## config.mk

```make
export PLATFORM = asap7
export DESIGN_NAME = sdram_lowpower_ctrl
export DESIGN_NICKNAME = d
export VERILOG_FILES = /design/src/rtl/sdram_lowpower_ctrl.sv
export SDC_FILE = /design/constraint.sdc
export NUM_CORES = 1
export LEC_CHECK = 0
export BUFFER_PORTS_ARGS = -buffer_cell BUFx2_ASAP7_75t_R
export CELL_PAD_IN_SITES_DETAIL_PLACEMENT = 2
export CELL_PAD_IN_SITES_GLOBAL_PLACEMENT = 2
export CORE_UTILIZATION = 37
export CORNER = BC
export CTS_CLUSTER_SIZE = 16
export DETAILED_ROUTE_END_ITERATION = 8
export GPL_ROUTABILITY_DRIVEN = 0
export MAX_ROUTING_LAYER = M5
export PLACE_DENSITY = 0.89
export SLEW_MARGIN = 20
export SYNTH_ARGS = -nofsm -noshare
export SYNTH_HDL_FRONTEND = slang
export SYNTH_SLANG_ARGS = --single-unit
```

## constraint.sdc

```tcl
# times in ps, capacitances in fF
create_clock -name sys_clk -period 258 [get_ports sys_clk]
set_input_delay 51.6 -clock sys_clk [delete_from_list [all_inputs] [get_ports sys_clk]]
set_output_delay 51.6 -clock sys_clk [all_outputs]
set_load 0.5 [all_outputs]
```

## src/rtl/sdram_lowpower_ctrl.sv

```systemverilog
// Low-power sequencer: precharge-all, then self-refresh or precharge power-down,
// hold while requested, exit with recovery delay. Outputs are registered from the next state.
module sdram_lowpower_ctrl #(
    parameter int unsigned ADDR_W    = 12,
    parameter int unsigned BA_W      = 2,
    parameter int unsigned T_RP      = 2,
    parameter int unsigned T_CKE_MIN = 4,
    parameter int unsigned T_XSR     = 8,
    parameter int unsigned T_XP      = 2,
    parameter int unsigned CNT_W     = 16
) (
    input  logic              sys_clk,
    input  logic              sys_rst,
    input  logic              sdram_init,
    input  logic              lp_req,
    input  logic              lp_mode,
    output logic              lp_ack,
    output logic              lp_done,
    output logic              busy,
    output logic [CNT_W-1:0]  lp_cycles,
    output logic              sdram_cke,
    output logic [3:0]        sdram_cmd,
    output logic [BA_W-1:0]   sdram_ba,
    output logic [ADDR_W-1:0] sdram_addr
);

    localparam logic [3:0] CMD_NOP = 4'b0111;
    localparam logic [3:0] CMD_PRE = 4'b0010;
    localparam logic [3:0] CMD_AR  = 4'b0001;

    localparam int unsigned T_MAX0 = (T_RP > T_XSR) ? T_RP : T_XSR;
    localparam int unsigned T_MAX  = (T_MAX0 > T_XP) ? T_MAX0 : T_XP;
    localparam int unsigned WAIT_W = $clog2(T_MAX + 1);

    localparam logic [ADDR_W-1:0] A10_MASK  = ADDR_W'(1) << 10;
    localparam logic [CNT_W-1:0]  CKE_MIN_C = CNT_W'(T_CKE_MIN);
    localparam logic [WAIT_W-1:0] TRP_LOAD  = WAIT_W'((T_RP > 1) ? (T_RP - 2) : 0);
    localparam logic [WAIT_W-1:0] XSR_LOAD  = WAIT_W'(T_XSR - 1);
    localparam logic [WAIT_W-1:0] XP_LOAD   = WAIT_W'(T_XP - 1);

    typedef enum logic [2:0] {
        S_IDLE, S_PRE, S_TRP, S_ENTER, S_HOLD, S_EXIT, S_DONE
    } state_t;

    state_t              r_state;
    logic                r_mode;
    logic [WAIT_W-1:0]   r_wait;
    logic [CNT_W-1:0]    r_cnt;
    logic [CNT_W-1:0]    r_lp_cycles;
    logic                r_ack;
    logic                r_done;
    logic                r_busy;
    logic                r_cke;
    logic [3:0]          r_cmd;
    logic [ADDR_W-1:0]   r_addr;

    logic [CNT_W-1:0]    w_cnt_inc;

    // Residency counter saturates instead of wrapping
    assign w_cnt_inc = (r_cnt == {CNT_W{1'b1}}) ? r_cnt : r_cnt + CNT_W'(1);

    always_ff @(posedge sys_clk) begin
        if (sys_rst) begin
            r_state     <= S_IDLE;
            r_mode      <= 1'b0;
            r_wait      <= '0;
            r_cnt       <= '0;
            r_lp_cycles <= '0;
            r_ack       <= 1'b0;
            r_done      <= 1'b0;
            r_busy      <= 1'b0;
            r_cke       <= 1'b1;
            r_cmd       <= CMD_NOP;
            r_addr      <= '0;
        end else begin
            r_cmd  <= CMD_NOP;
            r_addr <= '0;
            r_done <= 1'b0;
            case (r_state)
                S_IDLE: begin
                    if (lp_req && sdram_init) begin
                        r_mode  <= lp_mode;
                        r_state <= S_PRE;
                        r_cmd   <= CMD_PRE;
                        r_addr  <= A10_MASK;
                        r_busy  <= 1'b1;
                    end
                end
                S_PRE: begin
                    if (T_RP == 1) begin
                        r_state <= S_ENTER;
                        r_cke   <= 1'b0;
                        r_cmd   <= r_mode ? CMD_NOP : CMD_AR;
                        r_cnt   <= CNT_W'(1);
                    end else begin
                        r_state <= S_TRP;
                        r_wait  <= TRP_LOAD;
                    end
                end
                S_TRP: begin
                    if (r_wait == '0) begin
                        r_state <= S_ENTER;
                        r_cke   <= 1'b0;
                        r_cmd   <= r_mode ? CMD_NOP : CMD_AR;
                        r_cnt   <= CNT_W'(1);
                    end else begin
                        r_wait <= r_wait - WAIT_W'(1);
                    end
                end
                S_ENTER: begin
                    r_state <= S_HOLD;
                    r_ack   <= 1'b1;
                    r_cnt   <= w_cnt_inc;
                end
                S_HOLD: begin
                    // Release only once the CKE-low minimum has been honoured
                    if (!lp_req && (r_cnt >= CKE_MIN_C)) begin
                        r_state     <= S_EXIT;
                        r_cke       <= 1'b1;
                        r_ack       <= 1'b0;
                        r_lp_cycles <= r_cnt;
                        r_wait      <= r_mode ? XP_LOAD : XSR_LOAD;
                    end else begin
                        r_cnt <= w_cnt_inc;
                    end
                end
                S_EXIT: begin
                    if (r_wait == '0) begin
                        r_state <= S_DONE;
                        r_done  <= 1'b1;
                    end else begin
                        r_wait <= r_wait - WAIT_W'(1);
                    end
                end
                S_DONE: begin
                    r_state <= S_IDLE;
                    r_busy  <= 1'b0;
                end
                default: begin
                    r_state <= S_IDLE;
                    r_cke   <= 1'b1;
                    r_ack   <= 1'b0;
                    r_busy  <= 1'b0;
                end
            endcase
        end
    end

    assign lp_ack     = r_ack;
    assign lp_done    = r_done;
    assign busy       = r_busy;
    assign lp_cycles  = r_lp_cycles;
    assign sdram_cke  = r_cke;
    assign sdram_cmd  = r_cmd;
    assign sdram_ba   = '0;
    assign sdram_addr = r_addr;

endmodule

```

==> summary.md, run 1 <==
| Metric | Value |
|---|---|
| Hold Crit Start | lp_mode |
| Clk buf depth | 2 |
| Async SR Flop Fraction | 0 |
| Min-delay worst type | in2reg |
| Worst Slack Setup Final | 14.0 ps |
| #FFs+latches synth | 48 |
| Final hold vios | 0 |
| Worst Clk Skew | around 3.9 ps |
| Most common flop cell mapped by yosys | DFFHQNx1 |
| DIE WIDTH | around 12 um |
| Post-place instance area | roughly 39 um2 |
| Slew Limit Headroom | 0.615 |
| Vias in the first global route | ~2600 |
| Routed Antenna Nets | 0 |
| DRT Pass-1 Iters | 3 |
| Startpoint types | flop |
| Min Tclk post-route | 244 ps |
| Slew at the pin closest to its max-slew limit | around 120 ps |
| Yosys cell types | 32 |
| Drt first-iter violations | between 60 and 70 |
| Final setup viols | 0 |
| Share of cells above drive strength 1 | 0.326 |
| M4 WL post-DR | ~44 um |
| H-tree depth | 2 |
| Max IR drop VDD | around 6 mV |
| DRC errors left | 0 |
| Post-Route WL | approximately 770 um |
| Final TNS setup | 0 ps |
| Sink Count | 48 |
| Syn Std Cell Area | around 36 um2 |
| Ant. Diodes | 0 |
| Initial core utilization | 0.377 |
| Post-route cell area | between 40 and 50 um2 |
| Max FO, Critical Path | 17 |
| Post-CTS Hold Buffers | 0 |
| Root Driver | BUFx2 |
| Nets | about 320 |
| Fillers | just over 600 |
| Vias/cell | about 6.5 |
| Max Cap Viol | 0 |
| Dpl hpwl | between 500 and 600 um |
| Worst Setup SP | r_state[1]$_SDFFE_PP0P_ |
| FF+latch area | approximately 14 um2 |
| Later-pin clock latency in the skew report | around 43 ps |
| Tcrit/Tclk final | 0.946 |
| Num ports | 43 |
| Largest net degree at the start of global routing | 29 |
| Clock slew at reported path FFs | roughly 33 ps |
| Die Y | 11.8 um |
| Status | finished, final reports clean |
| Yosys warns | 1 |
| TritonCTS clock tree | done |
| Mapped Cells | between 200 and 300 |
| Full die area | around 140 um2 |
| M2 Wirelength | approximately 320 um |
| Non-filler cells, final | 391 |
| Total CTS buffers | 5 |
| Multi-input logic area | 17.7 um2 |
| Post-synthesis area per instance | ~0.13 um2 |
| Pleak | 25.6 nW |
| Crit Path Class | reg2reg |
| Place WS | roughly 18 ps |
| Wire length of the first global-routing pass | ~1300 um |
| Reg2reg start | r_state[1]$_SDFFE_PP0P_ |
| F_max | between 4 and 5 GHz |
| Via Count | between 2000 and 3000 |
| Total GRT Usage | 0.0915 |
| Core region area | ~95 um2 |
| Pwr per Cell Area | between 15000 and 20000 nW/um2 |
| Hold Slack | 26.7 ps |
| Util after Layout | 0.421 |
| Seq/Total Area, Yosys | 0.391 |
| RSZ-0062 raised after global routing | no |
| Placed Cells | 383 |
| Setup Fix Bufs, Post-CTS | 0 |
| GRT overflow | 0 |
| CP Data Arrival Time | ~270 ps |
| Std cell rows | 36 |
| M3 wire length | approximately 380 um |
| CP Data Required Time | a little under 300 ps |
| Total power | about 0.8 mW |
| Port-buffer cells | 28 |
| Post_cts resized | 0 |
| Max-slew violation total from the final report | 0 |
| Avg WL per Cell | about 2.0 um |
| Worst setup EP type | flop |
| Area grow syn2layout | 11.7% |
where the power goes:
part / internal (mW) / total (mW) / switching (mW)
combinational: 0.136 / 0.303 / 0.167
sequential: 0.322 / 0.349 / 0.0269
clock: 0.0418 / 0.138 / 0.0967
critical path, cell delays in order, from the launching register on:
cell and delay, ps:
DFFHQNx1 64, NOR2x1 27, NAND2x1 17, AOI211x1 22, OR3x2 50, OR5x1 39
AOI21x1 9
cells in the mapped netlist, types with 2 or more instances:
cell type,instances,area share
DFFHQNx1,48,0.39
OR4x1,7,0.020
OR3x2,2,0.0057
BUFx3,4,0.0098
NOR3x1,2,0.0090
OR2x4,2,0.0065
INVx1,41,0.050
NAND2x1,18,0.044
AO21x1,17,0.041
OA21x2,7,0.020
AOI221x1,2,0.011
OR2x2,3,0.0073
AO32x1,5,0.016
BUFx6f,3,0.012
AND3x1,6,0.015
OR3x1,15,0.037
AOI21x1,9,0.029
OA211x2,23,0.075
BUFx2,21,0.043
AND2x2,13,0.032
NOR2x1,5,0.012
AND4x1,6,0.017
OAI21x1,8,0.026
AOI211x1,7,0.034
OR5x1,4,0.013
flip-flops by register name (all words and copies together), names as in the netlist:
register / count
r_mode: 1
r_state: 3
sdram_cmd: 3
r_cnt: 16
lp_ack: 1
lp_done: 1
lp_cycles: 16
r_wait: 4
sdram_addr: 1
busy: 1
sdram_cke: 1
final timing paths:
path	endpoint	slack (ps)	cells after the start
worst max register to register	r_cnt[2]$_SDFFE_PP0P_	14	6
worst max-delay path	r_cnt[2]$_SDFFE_PP0P_	14	6
worst min-delay path	r_mode$_SDFFE_PP0P_	27	2
worst min register to register	r_wait[3]$_SDFFE_PP0P_	39	1
area by class of cell:
cell class | count | area share
well taps | 72 | 0.0525
inverters | 41 | 0.0448
clock inverters | 2 | 0.00437
multi-input cells | 167 | 0.442
tie cells | 14 | 0.0153
flip-flops and latches | 48 | 0.350
repair buffers | 41 | 0.0794
clock buffers | 6 | 0.0120
placed cells by master (no fill, tap or decap), types with 8 or more instances in the layout:
cell	n
BUFx2	33
NAND2x1	18
INVx1	41
AND2x2	13
OAI21x1	8
AOI21x1	9
OA211x2	23
DFFHQNx1	48
OR3x1	15
AO21x1	17
BUFx3	13
TIELOx1	14
metal layers:
layer,vias up,share of wire,global-route usage
M1,1028,-,-
M2,1396,0.42,0.156
M3,92,0.50,0.145
M4,26,0.057,0.0195
M5,0,0.027,0.0211
M6,0,0,-
M7,-,0,-
logic make-up after synthesis:
logic type | after synthesis | synth area share
AND/OR/NAND/NOR | 87 | 0.231
other | 1 | 0.00122
AO/OA/AOI/OAI | 79 | 0.258
flip-flops | 48 | 0.391
buffers and inverters | 69 | 0.115
XOR/XNOR | 1 | 0.00448
No activity file was read; power rests on OpenSTA's default activity.
==> inputs of run 2 (changes only) <==
SETUP_SLACK_MARGIN = 40.0   (was default)
==> run 2 against run 1 <==
  * Maximum frequency up 13%
  * Cell count increased by 7.7%
  * Worst hold slack gained 0.62 ps
  * Critical path type unchanged
  * Combinational power increased by 22%
==> summary.md, run 2 (synthesis gave the netlist of run 1 again) <==
| Metric | Value |
|---|---|
| Full die area | around 140 um2 |
| RSZ-0062 raised after global routing | yes |
| Place WS | 18.3 ps |
| Dpl hpwl | roughly 600 um |
| Share of cells above drive strength 1 | 0.421 |
| Avg WL per Cell | around 2.1 um |
| DRC errors left | 0 |
| Min-Delay Path Depth | 2 |
| Ant. Diodes | 0 |
| Final hold vios | 0 |
| Area grow syn2layout | 20.6% |
| Port-buffer cells | 28 |
| Num ports | 43 |
| Most frequent cells in the layout | 40 x INVx1, 40 x DFFHQNx1, 40 x BUFx3, 34 x BUFx2, 23 x OA211x2 |
| Hold Crit Start | lp_mode |
| H-tree depth | 2 |
| F_max | around 4.6 GHz |
| Worst Clk Skew | around 5.0 ps |
| Post-CTS Hold Buffers | 0 |
| Critical R2R Capture | r_cnt[13]$_SDFFE_PP0P_ |
| Vias in the first global route | approximately 2800 |
| Core region area | 95.0 um2 |
| Hold path endpoint | r_mode$_SDFFE_PP0P_ |
| Max-slew violation total from the final report | 0 |
| Routed Antenna Nets | 0 |
| Max IR drop VDD | roughly 6.5 mV |
| Pleak | 30.8 nW |
| Slack of the worst reg-to-reg path | 41 ps |
| Min-delay worst type | in2reg |
| CP Data Required Time | 289 ps |
| Std cell rows | 36 |
| Min Tclk post-route | around 220 ps |
| Pwr per Cell Area | 20100 nW/um2 |
| Slew at the pin closest to its max-slew limit | ~130 ps |
| Clock slew at reported path FFs | approximately 32 ps |
| Drt first-iter violations | 96 |
| Clk buf depth | 2 |
| Final setup viols | 0 |
| Post-route cell area | about 43 um2 |
| Reg2reg start | r_cnt[6]$_SDFFE_PP0P_ |
| Worst Setup SP | r_cnt[6]$_SDFFE_PP0P_ |
| Later-pin clock latency in the skew report | around 44 ps |
| Total GRT Usage | 0.103 |
| Root Driver | BUFx2 |
| Post-place instance area | approximately 39 um2 |
| Initial core utilization | 0.377 |
| Max FO, Critical Path | 9 |
| GRT overflow | 0 |
| Max Cap Viol | 0 |
| Post-Route WL | roughly 900 um |
| Largest net degree at the start of global routing | 29 |
| Die Y | 11.8 um |
| Tcrit/Tclk final | 0.840 |
| Total CTS buffers | 5 |
| Worst Slack Setup Final | 41.2 ps |
| DIE WIDTH | 11.8 um |
| Vias/cell | approximately 6.6 |
| Fillers | 622 |
| Wire length of the first global-routing pass | approximately 1400 um |
| Reg2Reg Depth | 7 |
| Slew Limit Headroom | 0.587 |
| Sink Count | 48 |
| Status | finished, final reports clean |
| Nets | between 300 and 400 |
| Crit Path Class | reg2reg |
| Worst setup EP type | flop |
| TritonCTS clock tree | done |
| Via Count | ~2800 |
| Startpoint types | flop |
| Final TNS setup | 0 ps |
| DRT Pass-1 Iters | 3 |
| CP Data Arrival Time | approximately 250 ps |
==> run 2: worst max path at each step <==
stage,cells after the start,end,slack (ps)
5_1_grt,7,r_cnt[6]$_SDFFE_PP0P_,34
3_5_place_dp,6,r_cnt[6]$_SDFFE_PP0P_,18
6_report,7,r_cnt[13]$_SDFFE_PP0P_,41
4_1_cts,6,r_cnt[2]$_SDFFE_PP0P_,40
3_3_place_gp,6,r_cnt[6]$_SDFFE_PP0P_,25
2_1_floorplan,9,r_cnt[6]$_SDFFE_PP0P_,38
==> run 2: critical path, stage by stage, from the launching register on <==
cell	delay [ps]
DFFHQNx2	52
OR5x1	38
OR4x1	30
AOI211x1	22
NOR3x1	15
BUFx6f	18
AO21x1	19
AOI21x1	9
==> run 2: report_power, final <==
group | total (mW) | switching (mW) | internal [mW]
Clock | 0.155 | 0.0952 | 0.0602
Sequential | 0.345 | 0.0213 | 0.324
Combinational | 0.370 | 0.190 | 0.180
Total | 0.871 | 0.307 | 0.564
==> run 2: through the flow <==
step	utilization	hold slack (ps)	power [mW]	instances
3_5_place_dp	0.413	38.7	0.657	381
2_1_floorplan	-	35.5	0.623	298
4_1_cts	0.445	26.9	0.845	413
3_3_place_gp	0.413	38.2	0.652	381
6_report	0.455	27.3	0.871	421
5_1_grt	0.455	24.7	0.895	421
==> run 2: what timing repair did <==
item	in CTS	in global routing
setup endpoints to repair	31	15
setup buffers	23	8
gates resized for setup	8	6
hold endpoints to repair	0	0
gates cloned	1	0
pin swaps	6	10
==> run 2: cell type report <==
type                    instances  area, um2  area share
multi-input cells             168       18.0       0.417
well taps                      72       2.10      0.0486
inverters                      41       1.81      0.0418
tie cells                      14      0.612      0.0142
flip-flops and latches         48       14.1       0.327
repair buffers                 70       5.80       0.134
clock inverters                 1     0.0729     0.00169
clock buffers                   7      0.671      0.0155
==> run 2: metal layers <==
layer	vias to the layer above	GRT usage	part of all wire	wire, um
M1	1090	-	-	-
M2	1535	0.167	0.39	354
M3	125	0.171	0.52	468
M4	28	0.0198	0.058	52
M5	0	0.0214	0.030	27
M6	0	-	0	0
M7	-	-	0	0
==> inputs of run 3 (changes only) <==
ABC_AREA = 1   (was default)
CORE_UTILIZATION = 33   (was 37)
PLACE_DENSITY = 0.84   (was 0.89)
clock period = 190 ps   (was 258 ps; I/O delays follow)
==> run 3 against run 2 <==
  * The flow now finishes with violations (setup timing)
  * Via count up 22%
  * Flip-flop and latch count did not move
  * Maximum frequency up 4.5%
  * Sequential share of layout area is 7.5 points lower
  * Sequential power grew 22%
  * Cell count grew 33%
  * Utilization is 2.2 points lower
  * Die area is 29% higher
  * Clock skew fell by 1.3 ps
  * Clock-buffer cell count down 1
  * Largest cell class unchanged
  * Highest routed layer unchanged
==> summary.md, run 3 <==
| Metric | Value |
|---|---|
| Status | complete, but fails checks |
| Violated checks | setup timing |
| Via Count | roughly 3400 |
| Largest net degree at the start of global routing | 37 |
| Most frequent cell after synthesis | INVx1 |
| Combinational share of power | 0.313 |
| CP Data Required Time | about 220 ps |
| Yosys warns | 1 |
| Place WS | -11.7 ps |
| Yosys cell types | 26 |
| H-tree depth | 2 |
| Nets | ~480 |
| Initial core utilization | 0.336 |
| Largest area contributor in the netlist | DFFHQNx1 |
| Std cell rows | 42 |
| DIE WIDTH | around 13 um |
| GRT overflow | 0 |
| Worst setup EP type | flop |
| Slack of the worst reg-to-reg path | -18 ps |
| Worst Slack Setup Final | -17.5 ps |
| Slew Limit Headroom | 0.750 |
| Total CTS buffers | 5 |
| Clk buf depth | 2 |
| Internal power | between 0.6 and 0.7 mW |
| Multi-input logic area | 24.9 um2 |
| Placed Cells | 522 |
| Clock slew at reported path FFs | about 23 ps |
| Wire length of the first global-routing pass | 1730 um |
| Seq/Total Area, Yosys | 0.322 |
| Syn Std Cell Area | between 40 and 50 um2 |
| Total GRT Usage | 0.0991 |
| Crit Path Class | reg2reg |
| Die Y | approximately 13 um |
| Vias/cell | 6.04 |
| RSZ-0062 raised after global routing | yes |
| Post-synthesis area per instance | between 0.1 and 0.15 um2 |
| #FFs+latches synth | 48 |
| Sink Count | 48 |
| Max IR drop VDD | about 4.2 mV |
| Min Tclk post-route | ~210 ps |
| Yosys top cell area share | 0.322 |
| Min-delay worst type | in2reg |
| Tcrit/Tclk final | 1.09 |
| FF+latch area | roughly 14 um2 |
| Most common flop cell mapped by yosys | DFFHQNx1 |
| Post-Route WL | about 1300 um |
| Full die area | about 180 um2 |
| Max FO, Critical Path | 6 |
| Most frequent cells in the layout | 77 x BUFx3, 53 x INVx1, 45 x NAND2x1, 44 x AOI21x1, 43 x DFFHQNx1 |
| Max Cap Viol | 0 |
| Pwr per Cell Area | 16800 nW/um2 |
| Avg WL per Cell | roughly 2.3 um |
| Area grow syn2layout | 29.0% |
| Mapped Cells | 370 |
| Ant. Diodes | 0 |
| F_max | a little under 5 GHz |
| Post-CTS Hold Buffers | 0 |
| Final setup viols | 36 |
| Routed Antenna Nets | 0 |
| Pleak | slightly above 40 nW |
| Synth area leaders | DFFHQNx1 32%, AOI21x1 12%, NAND2x1 10%, NOR2x1 6.9%, INVx1 6.0% |
| Sequential Power Share | 0.448 |
| Port-buffer cells | 28 |
| M4 usage | 0.0137 |
| Share of cells above drive strength 1 | 0.402 |
| Num ports | between 40 and 50 |
| NetSw | 0.310 mW |
| Non-filler cells, final | about 560 |
| Switching part of the total power | 0.330 |
| Most common cell after layout, fill and taps aside | BUFx3 |
| Dpl hpwl | between 700 and 800 um |
| Most frequent cells after synthesis | 60 x INVx1, 50 x NAND2x1, 48 x DFFHQNx1, 44 x AOI21x1, 34 x NOR2x1 |
| Async SR Flop Fraction | 0 |
| Most crowded layer after global routing | M3 |
| Startpoint types | flop |
| Vias in the first global route | 3367 |
| Final hold vios | 0 |
| DRC errors left | 0 |
| Slew at the pin closest to its max-slew limit | between 80 and 90 ps |
| TritonCTS clock tree | done |
| Grt M3 use | 0.175 |
| Max-slew violation total from the final report | 0 |
| Clock network power share | 0.240 |
| DRT Pass-1 Iters | 3 |
| Later-pin clock latency in the skew report | between 40 and 50 ps |
| Worst Clk Skew | 3.73 ps |
| M2 Use GR | 0.156 |
| Root Driver | BUFx4 |
| CP Data Arrival Time | about 240 ps |
| Final TNS setup | -391 ps |
| Core region area | ~130 um2 |
| Drt first-iter violations | 9 |
| Fillers | roughly 810 |
==> run 3: cell types whose count changed in the layout (fill, tap and decap cells not counted), moves of 10 or more <==
cell,change
NAND2x1,+28
AOI21x1,+35
OR3x1,-14
NOR2x1,+28
BUFx3,+37
INVx1,+13
OA211x2,-23
NAND2x2,+10
==> run 3: cell type report <==
type | count | area share
inverter | 64 | 0.0544
clock buffer | 6 | 0.0112
sequential | 48 | 0.251
tie | 14 | 0.0109
clock inverter | 2 | 0.00313
multi-input combinational | 228 | 0.444
timing repair buffer | 113 | 0.181
tap | 84 | 0.0438
==> run 3: cell families (layout without fill, tap and decap cells) <==
family	Yosys count	in the layout	synth area share
other cells	1	14	0.00101
xor+xnor	9	9	0.0333
flops	48	48	0.322
buf+inv	93	185	0.125
compound gates	90	90	0.225
simple gates	129	129	0.294
==> run 3: routing by layer <==
| metal | wire length [um] | share of wire |
|---|---|---|
| M5 | 27 | 0.021 |
| M2 | 493 | 0.39 |
| M4 | 42 | 0.033 |
| M6 | 0 | 0 |
| M3 | 706 | 0.56 |
| M7 | 0 | 0 |
==> run 3: power groups by stage <==
stage | registers [mW] | clock network (mW) | logic [mW]
2_1_floorplan | 0.432 | 0 | 0.215
3_3_place_gp | 0.433 | 0 | 0.263
3_5_place_dp | 0.434 | 0 | 0.267
4_1_cts | 0.420 | 0.226 | 0.277
5_1_grt | 0.421 | 0.237 | 0.306
6_report | 0.420 | 0.225 | 0.293
==> run 3: worst max-delay path: stages (launching register included) <==
cell and delay [ps]:
DFFHQNx2 57, INVx4 12, NOR2x2 11, NAND2x2 14, NAND2x2 12, NAND3x1 20
OAI21x1 12, NOR2x2 14, BUFx6f 19, NAND2x1 9, AOI21x1 9
==> run 3: metrics by stage <==
| stage | utilization | hold WS [ps] | power, mW | area, um2 |
|---|---|---|---|---|
| detailed placement | 0.402 | 36.3 | 0.701 | 51.9 |
| floorplan | - | 35.1 | 0.647 | 44.6 |
| finish | 0.433 | 6.07 | 0.939 | 56.0 |
| global placement | 0.402 | 35.9 | 0.696 | 51.9 |
| global route | 0.433 | 4.54 | 0.964 | 56.0 |
| CTS | 0.417 | 5.57 | 0.924 | 53.9 |
==> run 3: final timing paths <==
path,from,end,cells past startpoint
worst min-delay path,lp_mode,r_mode$_SDFFE_PP0P_,2
worst min register to register,lp_cycles[11]$_SDFFE_PP0P_,lp_cycles[11]$_SDFFE_PP0P_,1
worst max register to register,r_state[1]$_SDFFE_PP0P_,r_cnt[15]$_SDFFE_PP0P_,10
worst max-delay path,r_state[1]$_SDFFE_PP0P_,r_cnt[15]$_SDFFE_PP0P_,10
==> run 3: what timing repair did <==
item,CTS,global route
resized for setup,11,8
setup buffers,9,20
pin swaps,7,10
setup endpoints to repair,47,64
